[config.mk]
export PLATFORM = asap7
export DESIGN_NAME = burst_ram
export DESIGN_NICKNAME = d
export VERILOG_FILES = /design/src/rtl/burst_ram_pkg.sv /design/src/rtl/burst_ram_addr_counter.sv /design/src/rtl/burst_ram.sv
export SDC_FILE = /design/constraint.sdc
export NUM_CORES = 1
export LEC_CHECK = 0
export BUFFER_PORTS_ARGS = -buffer_cell BUFx4_ASAP7_75t_R
export CORE_MARGIN = 1.5
export CORE_UTILIZATION = 55
export CORNER = BC
export DETAILED_ROUTE_END_ITERATION = 8
export GPL_TIMING_DRIVEN = 1
export PLACE_DENSITY = 0.84
export SYNTH_ARGS = -nofsm -noshare
export SYNTH_HDL_FRONTEND = slang
export SYNTH_SLANG_ARGS = --single-unit
export TNS_END_PERCENT = 10
[constraint.sdc]
# times in ps, capacitances in fF
create_clock -name clk -period 260 [get_ports clk]
set_input_delay 26 -clock clk [delete_from_list [all_inputs] [get_ports clk]]
set_output_delay 26 -clock clk [all_outputs]
set_load 5 [all_outputs]
[src/rtl/burst_ram_pkg.sv]
// Shared types and helpers for the burst RAM: controller state encoding and
// the address-width derivation used by the top and its counter.
package burst_ram_pkg;

    typedef enum logic [2:0] {
        IDLE = 3'd0,
        WR   = 3'd1,
        RD   = 3'd2,
        DONE = 3'd3,
        ERR  = 3'd4
    } state_t;

    // Address (and burst-length) width for a given power-of-two depth.
    function automatic int addr_width(input int depth);
        return (depth <= 2) ? 1 : $clog2(depth);
    endfunction

endpackage

[src/rtl/burst_ram_addr_counter.sv]
// Loadable wrap-around up-counter used as the RAM address pointer.
// Wrap at 2**ADDR_W falls out of the carry chain naturally.
module burst_ram_addr_counter #(
    parameter int ADDR_W = 4
) (
    input  logic              clk,
    input  logic              reset,
    input  logic              load,
    input  logic              en,
    input  logic [ADDR_W-1:0] load_val,
    output logic [ADDR_W-1:0] count
);

    logic [ADDR_W-1:0] count_reg;
    logic [ADDR_W-1:0] count_next;
    logic [ADDR_W-1:0] carry;

    // Ripple increment: each bit toggles when all lower bits are set.
    assign carry[0] = 1'b1;

    generate
        for (genvar gi = 0; gi < ADDR_W; gi++) begin : g_bit
            assign count_next[gi] = count_reg[gi] ^ carry[gi];
            if (gi < ADDR_W - 1) begin : g_carry
                assign carry[gi+1] = carry[gi] & count_reg[gi];
            end
        end
    endgenerate

    always_ff @(posedge clk) begin
        if (reset) begin
            count_reg <= '0;
        end else if (load) begin
            count_reg <= load_val;
        end else if (en) begin
            count_reg <= count_next;
        end
    end

    assign count = count_reg;

endmodule

[src/rtl/burst_ram.sv]
// Single-port synchronous RAM with an internal wrapping address counter,
// serving single/burst reads and writes behind a valid/ready command port.
module burst_ram
    import burst_ram_pkg::*;
#(
    parameter int   DATA_W = 8,
    parameter int   DEPTH  = 16,
    localparam int  ADDR_W = addr_width(DEPTH)
) (
    input  logic              clk,
    input  logic              reset,
    input  logic              status,
    input  logic              cmd_valid,
    output logic              cmd_ready,
    input  logic              cmd_write,
    input  logic [ADDR_W-1:0] cmd_addr,
    input  logic [ADDR_W-1:0] cmd_len,
    input  logic [DATA_W-1:0] wr_data,
    input  logic              wr_valid,
    output logic              wr_ready,
    output logic [DATA_W-1:0] rd_data,
    output logic              rd_valid,
    output logic              done,
    output logic              err
);

    state_t            state_reg;
    state_t            state_next;
    logic [ADDR_W-1:0] beats_reg;
    logic [ADDR_W-1:0] beats_next;
    logic [ADDR_W-1:0] addr;
    logic              addr_load;
    logic              addr_en;
    logic              accept;
    logic              wr_beat;
    logic              rd_beat;

    logic [DATA_W-1:0] mem [DEPTH];
    logic [DATA_W-1:0] rd_data_reg;
    logic              rd_valid_reg;

    assign accept  = cmd_valid && (state_reg == IDLE);
    assign wr_beat = (state_reg == WR) && wr_valid;
    assign rd_beat = (state_reg == RD);

    burst_ram_addr_counter #(
        .ADDR_W (ADDR_W)
    ) u_addr (
        .clk      (clk),
        .reset    (reset),
        .load     (addr_load),
        .en       (addr_en),
        .load_val (cmd_addr),
        .count    (addr)
    );

    always_ff @(posedge clk) begin
        if (reset) begin
            state_reg <= IDLE;
            beats_reg <= '0;
        end else begin
            state_reg <= state_next;
            beats_reg <= beats_next;
        end
    end

    // beats_reg holds the number of beats still to go after the current one.
    always_comb begin
        state_next = state_reg;
        beats_next = beats_reg;
        addr_load  = 1'b0;
        addr_en    = 1'b0;
        case (state_reg)
            IDLE: begin
                if (accept) begin
                    if (cmd_write && status) begin
                        state_next = ERR;
                    end else begin
                        addr_load  = 1'b1;
                        beats_next = cmd_len;
                        state_next = cmd_write ? WR : RD;
                    end
                end
            end
            WR: begin
                if (wr_valid) begin
                    addr_en    = 1'b1;
                    beats_next = beats_reg - ADDR_W'(1);
                    if (beats_reg == '0) begin
                        state_next = DONE;
                    end
                end
            end
            RD: begin
                addr_en    = 1'b1;
                beats_next = beats_reg - ADDR_W'(1);
                if (beats_reg == '0) begin
                    state_next = DONE;
                end
            end
            DONE:    state_next = IDLE;
            ERR:     state_next = IDLE;
            default: state_next = IDLE;
        endcase
    end

    // A reset arriving on a beat cycle must not commit that beat.
    always_ff @(posedge clk) begin
        if (wr_beat && !reset) begin
            mem[addr] <= wr_data;
        end
    end

    always_ff @(posedge clk) begin
        if (reset) begin
            rd_data_reg  <= '0;
            rd_valid_reg <= 1'b0;
        end else begin
            rd_valid_reg <= rd_beat;
            if (rd_beat) begin
                rd_data_reg <= mem[addr];
            end
        end
    end

    assign cmd_ready = (state_reg == IDLE);
    assign wr_ready  = (state_reg == WR);
    assign done      = (state_reg == DONE);
    assign err       = (state_reg == ERR);
    assign rd_data   = rd_data_reg;
    assign rd_valid  = rd_valid_reg;

endmodule

==> impl_metrics.json, run 1 <==
{
  "dp.cells": 913,
  "drive_above_1_share": 0.338,
  "finalCritPeriodShare": 0.862,
  "finalSetupViolations": 0,
  "grt_use_total": 0.0868,
  "fillers": 906,
  "hold_class": "input port to flop",
  "crit_path_end_kind": "flop",
  "swShare": 0.325,
  "cts_tree": "done",
  "min_to": "beats_reg[0]",
  "drc": 0,
  "worstSkewPairLatency_ps": 64,
  "ys_seq_area_frac": 0.411,
  "slew-limit-headroom": 0.646,
  "status": "complete, no violations",
  "powerDensity_mw_per_mm2": 30600,
  "min-delay-start": "cmd_len[0]",
  "startpoint_type": "flop",
  "die_h_um": 16.8,
  "criticalPathCategory": "flop to flop",
  "die-area_um2": 283,
  "ant_nets": 0,
  "avgRoutedWirePerCell_um": 2.06,
  "root_buffer": "BUFx4",
  "via_per_inst": 7.24,
  "final_common_cell": "NAND2x1",
  "synth_warnings": 1,
  "core_area_um2": 186,
  "r2r-end": "mem[1][5]",
  "grt_max_degree": 88,
  "cp_slowest_cell": "OR3x1",
  "cts_buffers": 17,
  "p_clk_frac": 0.255,
  "grt_pass1_vias": 6280,
  "die_w_um": 16.8,
  "path_clk_slew_ps": 13,
  "port_buffers": 34,
  "layout.nets": 875,
  "finalWirelength_mm": 1.99,
  "vias": 6990,
  "crit_fanout": 16,
  "synth_area_um2": 105,
  "ys_seq_elements": 148,
  "synth_nets": 847,
  "cts_resized": 0,
  "hpwl_mm": 1.29,
  "ioPinCount": 35,
  "utilization": 0.613,
  "period_needed_ps": 224,
  "pre_cts_ws_ps": 34.8,
  "finalWeightedCongestion": 0.560,
  "fin_ws_ps": 35.8,
  "htree_levels": 4,
  "p_comb_frac": 0.348,
  "ir_drop_mv": 8.07,
  "p_int_mw": 2.35,
  "cp.arrival_ps": 278,
  "ys_types": 32,
  "clock-sinks": 148,
  "grt_pass1_wl_mm": 3.19,
  "slew_violations": 0,
  "maxCapViolations": 0,
  "largest_register_ff_count": 128,
  "leakagePower_nw": 76.2,
  "final_cell_mix": "151 x NAND2x1, 147 x DFFHQNx1, 89 x OA21x2",
  "syn_area_per_cell_um2": 0.127,
  "netlist_instances": 825,
  "reg2reg_slack_ps": 36,
  "fmax_mhz": 4460,
  "diodes": 0,
  "drtIter0Drc": 154,
  "dr.pass1.iters": 3,
  "rsz0062_at_grt": "false",
  "hold_violations": 0,
  "tns_ps": 0,
  "critPathMaxStageDelay_ps": 65,
  "overflow": 0,
  "p_sw_mw": 1.13,
  "syn2layout_area_growth_pct": 8.47,
  "seq_power_share": 0.397,
  "cp.required_ps": 314,
  "rr_worst_depth": 5,
  "stdcell_count": 966,
  "start_util": 0.565,
  "regToRegStartpoint": "state_reg[1]",
  "worst_slew_pin_slew_ps": 113,
  "postPlaceCellArea_um2": 107,
  "holdPathStages": 4,
  "design_area_um2": 114,
  "cp_cell_sequence": "INVx4, OR5x1, OR3x1, NAND2x1, OA21x2",
  "rows": 50,
  "cts.path.max_buffers": 2,
  "fin_skew_ps": 6.35
}
==> worst max-delay path: cells and delay by family, from the launching register on <==
kind | cells | cell delay, ps
flip-flops | 1 | 46
buffers and inverters | 1 | 7
AND/OR/NAND/NOR | 3 | 135
AO/OA/AOI/OAI | 1 | 18
==> routing by layer <==
| metal | wire (um) | GRT usage |
|---|---|---|
| M2 | 802 | 0.216 |
| M3 | 927 | 0.166 |
| M4 | 229 | 0.0233 |
| M5 | 31 | 0.0171 |
| M6 | 0 | 0 |
| M7 | 0 | 0 |
==> cell usage after synthesis (all sizes together) <==
cell / number / area share
OR2: 9 / 0.0075
OR4: 4 / 0.0039
NOR2: 58 / 0.048
OAI21: 10 / 0.011
INV: 80 / 0.034
XNOR2: 2 / 0.0031
AO221: 1 / 0.0014
AND2: 3 / 0.0025
AO21: 72 / 0.060
AND5: 6 / 0.012
OA211: 66 / 0.073
AO32: 4 / 0.0044
OA21: 89 / 0.086
AND3: 15 / 0.012
XOR2: 1 / 0.0015
OAI22: 3 / 0.0042
BUF: 73 / 0.067
AOI221: 1 / 0.0019
AOI21: 3 / 0.0033
NAND2: 151 / 0.13
AOI22: 1 / 0.0014
DFFHQN: 148 / 0.41
OR3: 9 / 0.0076
OR5: 12 / 0.013
AND4: 4 / 0.0039
==> worst max path at each step <==
stage / from / end / slack, ps
after CTS: state_reg[1] / mem[1][7] / 41
after global routing: state_reg[1] / mem[1][0] / 32
after floorplan: state_reg[1] / mem[0][5] / 47
after detailed placement: reset / mem[1][7] / 35
final: state_reg[1] / mem[1][5] / 36
after global placement: reset / mem[1][2] / 37
==> power groups by stage <==
stage,clock (mW),sequential (mW),combinational (mW)
finish,0.890,1.38,1.21
global route,0.917,1.40,1.26
CTS,0.891,1.39,1.21
detailed placement,0,1.41,1.19
global placement,0,1.41,1.19
floorplan,0,1.38,1.07
==> cells by family after synthesis <==
kind of cell              Yosys count  synth area share
and+or+nand+nor                   271             0.237
DFF                               148             0.411
AOI/OAI and AO/OA                 250             0.247
buffers and inverters             153             0.101
xor gates and xnor gates            3           0.00458
==> timing repair <==
item / 4_1_cts / 5_1_grt
hold buffers: 18 / 3
setup buffers: 0 / 0
hold endpoints to repair: 129 / 3
==> area by class of cell <==
cell class                 count  area (um2)  area share
clock buffer                  21        4.43      0.0389
inverter                      80        3.59      0.0315
multi-input combinational    524        51.4       0.450
timing repair buffer          82        7.48      0.0656
sequential                   148        43.2       0.379
clock inverter                11        1.08     0.00946
tap                          100        2.92      0.0256
==> per-stage QoR <==
stage	total power [mW]	hold WS [ps]
global route	3.58	0.360
detailed placement	2.61	44.5
floorplan	2.45	28.8
global placement	2.60	44.6
finish	3.49	1.14
CTS	3.48	0.440
Power figures use the tool's default switching activity.
==> run 2, diff against run 1 <==
--- a/config.mk
+++ b/config.mk
@@ -11,7 +11,7 @@
 export CORNER = BC
 export DETAILED_ROUTE_END_ITERATION = 8
 export GPL_TIMING_DRIVEN = 1
-export PLACE_DENSITY = 0.84
+export PLACE_DENSITY = 0.86
 export SYNTH_ARGS = -nofsm -noshare
 export SYNTH_HDL_FRONTEND = slang
 export SYNTH_SLANG_ARGS = --single-unit
==> constraint.sdc (replaced) <==
# times in ps, capacitances in fF
create_clock -name clk -period 190 [get_ports clk]
set_input_delay 19 -clock clk [delete_from_list [all_inputs] [get_ports clk]]
set_output_delay 19 -clock clk [all_outputs]
set_load 5 [all_outputs]
==> run 2 against run 1 <==
- the flow now finishes with violations (hold timing, setup timing)
- highest routed layer unchanged
- sequential power increased by 37%
- clock skew increased by 11 ps
- die area unchanged
- via count increased by 6.5%
==> impl_metrics.json, run 2 (synthesis gave the netlist of run 1 again) <==
{
  "crit_top_cell": "BUFx6f",
  "period_needed_ps": 219,
  "drive_above_1_share": 0.394,
  "syn2layout_area_growth_pct": 16.4,
  "avgRoutedWirePerCell_um": 2.15,
  "status": "finished, violations left",
  "cp_num_buf_inv": 4,
  "slew_violations": 0,
  "worst_slew_pin_slew_ps": 64.8,
  "cp.arrival_ps": 268,
  "criticalPathCategory": "flop to flop",
  "rr_worst_depth": 8,
  "violations": "hold timing, setup timing",
  "worstSkewPairLatency_ps": 72,
  "min_to": "u_addr.count[2]",
  "pre_cts_ws_ps": -6.71,
  "start_util": 0.565,
  "leakagePower_nw": 86.8,
  "maxCapViolations": 0,
  "die_h_um": 16.8,
  "finalWirelength_mm": 2.20,
  "m3_length_mm": 1.06,
  "largest_register_ff_count": 128,
  "dr_wl_m4_um": 250,
  "fmax_mhz": 4560,
  "die-area_um2": 283,
  "critPathMaxStageDelay_ps": 40,
  "cts_buffers": 17,
  "utilization": 0.658,
  "crit_path_end_kind": "flop",
  "ioPinCount": 35,
  "grt_max_degree": 25,
  "htree_levels": 4,
  "drtIter0Drc": 141,
  "powerDensity_mw_per_mm2": 41500,
  "fin_skew_ps": 17.5,
  "dr.pass1.iters": 4,
  "rsz0062_at_grt": "true",
  "finalWeightedCongestion": 0.582,
  "clock-sinks": 148,
  "die_w_um": 16.8,
  "tns_ps": -1571,
  "min-delay-start": "cmd_addr[2]",
  "power_mw": 5.08,
  "hold_slack_ps": -2.15,
  "hold_class": "input port to flop",
  "slew-limit-headroom": 0.797,
  "cts.path.max_buffers": 2,
  "grt_pass1_wl_mm": 3.42,
  "grt_pass1_vias": 6640,
  "diodes": 0,
  "ir_drop_mv": 11.4,
  "r2r-end": "mem[13][7]",
  "layout.nets": 936,
  "via_per_inst": 7.25,
  "finalCritPeriodShare": 1.15,
  "path_clk_slew_ps": 14,
  "cp.required_ps": 239,
  "root_buffer": "BUFx4",
  "reg2reg_slack_ps": -29,
  "cp_slowest_cell": "DFFHQNx1",
  "m2_length_um": 852,
  "hpwl_mm": 1.39,
  "regToRegStartpoint": "state_reg[1]",
  "grt_use_total": 0.0934,
  "cp_cell_sequence": "BUFx3, INVx4, OR5x1, BUFx6f, OR4x1, BUFx6f, NAND2x1, OA21x2",
  "crit_fanout": 10,
  "vias": 7442,
  "holdPathStages": 4,
  "port_buffers": 34,
  "finalSetupViolations": 123,
  "final_common_cell": "DFFHQNx1",
  "core_area_um2": 186,
  "cts_tree": "done",
  "rows": 50,
  "fin_ws_ps": -29.2,
  "worst_path_dominant_cell_family": "simple AND/OR/NAND/NOR gates",
  "ant_nets": 0,
  "drc": 0,
  "startpoint_type": "flop",
  "hold_violations": 1,
  "final_cell_mix": "145 x DFFHQNx1, 143 x NAND2x1, 89 x OA21x2",
  "overflow": 0
}
[run 2: cell count changes in the layout (fill, tap and decap cells not counted), moves of 3 or more]
cell / previous run / this run
BUFx2: 22 / 45
NAND2x2: 0 / 8
INVx6: 3 / 0
BUFx6f: 2 / 36
BUFx4: 35 / 31
NAND2x1: 151 / 143
BUFx3: 25 / 33
[run 2: power by group]
| group | switching [mW] | internal [mW] | total (mW) |
|---|---|---|---|
| Clock | 0.496 | 0.800 | 1.30 |
| Sequential | 0.226 | 1.66 | 1.89 |
| Combinational | 0.876 | 1.02 | 1.89 |
| Total | 1.60 | 3.48 | 5.08 |
[run 2: per-layer routing]
metal,part of all wire,vias up,track usage
M1,-,2936,-
M4,0.11,32,0.0207
M5,0.016,0,0.0204
M7,0,-,0
M2,0.39,4022,0.231
M3,0.48,452,0.182
M6,0,0,0
[run 2: worst max path at each step]
stage               cells past startpoint  slack (ps)          to            start
floorplan                               9         -19   mem[0][5]     state_reg[1]
global placement                        7          -6  mem[13][3]     state_reg[1]
detailed placement                      7          -7   mem[7][1]  u_addr.count[0]
CTS                                     8         -11   mem[6][4]     state_reg[1]
global route                            8         -24  mem[13][7]     state_reg[1]
finish                                  8         -29  mem[13][7]     state_reg[1]
[run 2: final cells by class]
| class | count | area (um2) |
|---|---|---|
| Clock buffer | 24 | 5.18 |
| Clock inverter | 7 | 0.846 |
| Fill cell | 794 | 63.6 |
| Inverter | 80 | 3.62 |
| Multi-Input combinational cell | 524 | 52.0 |
| Sequential cell | 148 | 43.2 |
| Tap cell | 100 | 2.92 |
| Timing Repair Buffer | 143 | 14.6 |
[run 2: metrics by stage]
step	instances	cell area (um2)
after floorplan	825	106
after global routing	1026	122
after global placement	946	112
after detailed placement	946	112
final	1026	122
after CTS	1017	121
[run 2: tightest hold or removal path: stages]
cell	delay, ps
BUFx2	10
BUFx4	17
AND3x1	11
OR3x1	21
[run 2: repair_timing]
item / in CTS / in global routing
cloned: 0 / 3
hold buffers: 34 / 6
hold endpoints to repair: 139 / 19
resized for setup: 13 / 11
endpoints found under the setup margin: 62 / 141
pin swaps: 3 / 9
setup buffers: 6 / 0
==> run 3, diff against run 2 <==
--- a/config.mk
+++ b/config.mk
@@ -5,13 +5,13 @@
 export SDC_FILE = /design/constraint.sdc
 export NUM_CORES = 1
 export LEC_CHECK = 0
-export BUFFER_PORTS_ARGS = -buffer_cell BUFx4_ASAP7_75t_R
+export BUFFER_PORTS_ARGS = -buffer_cell BUFx2_ASAP7_75t_R
 export CORE_MARGIN = 1.5
-export CORE_UTILIZATION = 55
+export CORE_UTILIZATION = 41
 export CORNER = BC
 export DETAILED_ROUTE_END_ITERATION = 8
 export GPL_TIMING_DRIVEN = 1
-export PLACE_DENSITY = 0.86
+export PLACE_DENSITY = 0.7
 export SYNTH_ARGS = -nofsm -noshare
 export SYNTH_HDL_FRONTEND = slang
 export SYNTH_SLANG_ARGS = --single-unit
==> run 3 against run 2 <==
- power fell by 5.4%
- fmax grew 7.3%
- the run ends with setup timing unresolved
- first-iteration DRC count is 21% higher
- utilization down 18 points
- die area grew 28%
- final cell count up 0.68%
==> impl_metrics.json, run 3 (synthesis gave the netlist of run 1 again) <==
{
  "grt_max_degree": 26,
  "hold_class": "input port to flop",
  "die-area_um2": 361,
  "dr.pass1.iters": 4,
  "startpoint_type": "flop",
  "avgRoutedWirePerCell_um": 2.07,
  "layout.nets": 929,
  "slew-limit-headroom": 0.818,
  "ant_nets": 0,
  "ioPinCount": 35,
  "m2_length_um": 929,
  "port_buffers": 34,
  "powerDensity_mw_per_mm2": 40200,
  "reg2reg_slack_ps": -14,
  "maxCapViolations": 0,
  "drtIter0Drc": 171,
  "regToRegStartpoint": "state_reg[1]",
  "largest_register_ff_count": 128,
  "start_util": 0.420,
  "grt_pass1_vias": 6489,
  "crit_path_end_kind": "flop",
  "m3_length_um": 993,
  "worst_slew_pin_slew_ps": 58.3,
  "hold_violations": 0,
  "violations": "setup timing",
  "criticalPathCategory": "flop to flop",
  "finalWeightedCongestion": 0.580,
  "die_h_um": 19.0,
  "via_per_inst": 7.10,
  "cp.arrival_ps": 258,
  "fin_skew_ps": 3.86,
  "root_buffer": "BUFx4",
  "finalSetupViolations": 88,
  "holdPathStages": 3,
  "overflow": 0,
  "worstSkewPairLatency_ps": 62,
  "cts.path.max_buffers": 2,
  "htree_levels": 4,
  "cts_buffers": 17,
  "hpwl_mm": 1.43,
  "cp.required_ps": 244,
  "rsz0062_at_grt": "true",
  "vias": 7335,
  "fmax_mhz": 4890,
  "diodes": 0,
  "slew_violations": 0,
  "die_w_um": 19.0,
  "ir_drop_mv": 15.3,
  "rows": 58,
  "r2r-end": "mem[0][6]",
  "cts_tree": "done",
  "final_common_cell": "DFFHQNx1",
  "tns_ps": -643,
  "power_mw": 4.80,
  "grt_pass1_wl_mm": 3.36,
  "clock-sinks": 148,
  "path_clk_slew_ps": 12,
  "status": "finished, violations left",
  "leakagePower_nw": 83.0,
  "crit_fanout": 8,
  "syn2layout_area_growth_pct": 13.5,
  "finalCritPeriodShare": 1.08,
  "dr_wl_m4_um": 175,
  "core_area_um2": 250,
  "min_to": "mem[6][1]",
  "drive_above_1_share": 0.387,
  "fin_ws_ps": -14.3,
  "drc": 0,
  "period_needed_ps": 204,
  "grt_use_total": 0.0718,
  "finalWirelength_mm": 2.14,
  "min-delay-start": "wr_data[1]",
  "rr_worst_depth": 8,
  "final_cell_mix": "146 x DFFHQNx1, 144 x NAND2x1, 89 x OA21x2"
}
[run 3: changes by cell type in the layout (fill, tap and decap cells not counted), moves of 2 or more]
cell and delta:
BUFx4 -30, INVx2 +2, BUFx2 +22, BUFx24 -3, BUFx3 +9, BUFx12 +2, INVx3 +2, BUFx4f +2
BUFx6f -10
[run 3: power breakdown]
part	total [mW]	internal [mW]	switching (mW)
clock	1.11	0.642	0.465
sequential	1.89	1.67	0.220
combinational	1.81	0.954	0.857
[run 3: what timing repair did]
action | 4_1_cts | 5_1_grt
resized for setup | 7 | 9
endpoints found under the hold margin | 140 | 0
setup buffers | 2 | 0
cloned | 2 | 0
setup endpoints to repair | 55 | 132
pin swaps | 7 | 4
hold buffers | 34 | 0
[run 3: routing by layer]
metal / part of all wire / vias to the layer above / global-route usage
M7: 0 / - / 0
M6: 0 / 0 / 0
M5: 0.018 / 0 / 0.0188
M4: 0.082 / 30 / 0.0143
M3: 0.46 / 356 / 0.137
M2: 0.43 / 4029 / 0.180
M1: - / 2920 / -
[run 3: worst max-delay path: stages (launching register included)]
cell and delay, ps:
DFFHQNx1 39, BUFx3 17, INVx4 4, OR5x1 33, BUFx6f 18, OR5x1 34
BUFx6f 20, NAND2x1 10, OA21x2 17
[run 3: metrics by stage]
stage	instance area, um2	setup WS [ps]	instances	utilization	hold slack (ps)
after floorplan	106	-18.7	825	-	21.8
after global placement	111	-7.71	966	0.445	34.9
after detailed placement	111	-6.42	966	0.445	35.0
after CTS	119	-10.6	1033	0.476	0.0279
after global routing	119	-18.0	1033	0.477	0.320
final	119	-14.3	1033	0.477	1.58
[run 3: how the worst max path moves through the flow]
| stage | cells past startpoint | end | slack (ps) | from |
|---|---|---|---|---|
| after floorplan | 9 | mem[0][5] | -19 | state_reg[1] |
| after global placement | 7 | mem[6][2] | -8 | state_reg[1] |
| after detailed placement | 7 | mem[6][0] | -6 | state_reg[1] |
| after CTS | 8 | mem[6][0] | -11 | state_reg[1] |
| after global routing | 8 | mem[6][2] | -18 | state_reg[1] |
| final | 8 | mem[0][6] | -14 | state_reg[1] |
[run 3: area by class of cell]
| type | count | area (um2) |
|---|---|---|
| fillers | 1222 | 131 |
| repair buffers | 136 | 12.5 |
| clock buffers | 22 | 4.26 |
| flip-flops and latches | 148 | 43.2 |
| well taps | 116 | 3.38 |
| multi-input cells | 524 | 51.8 |
| inverters | 80 | 3.60 |
| clock inverters | 7 | 0.569 |
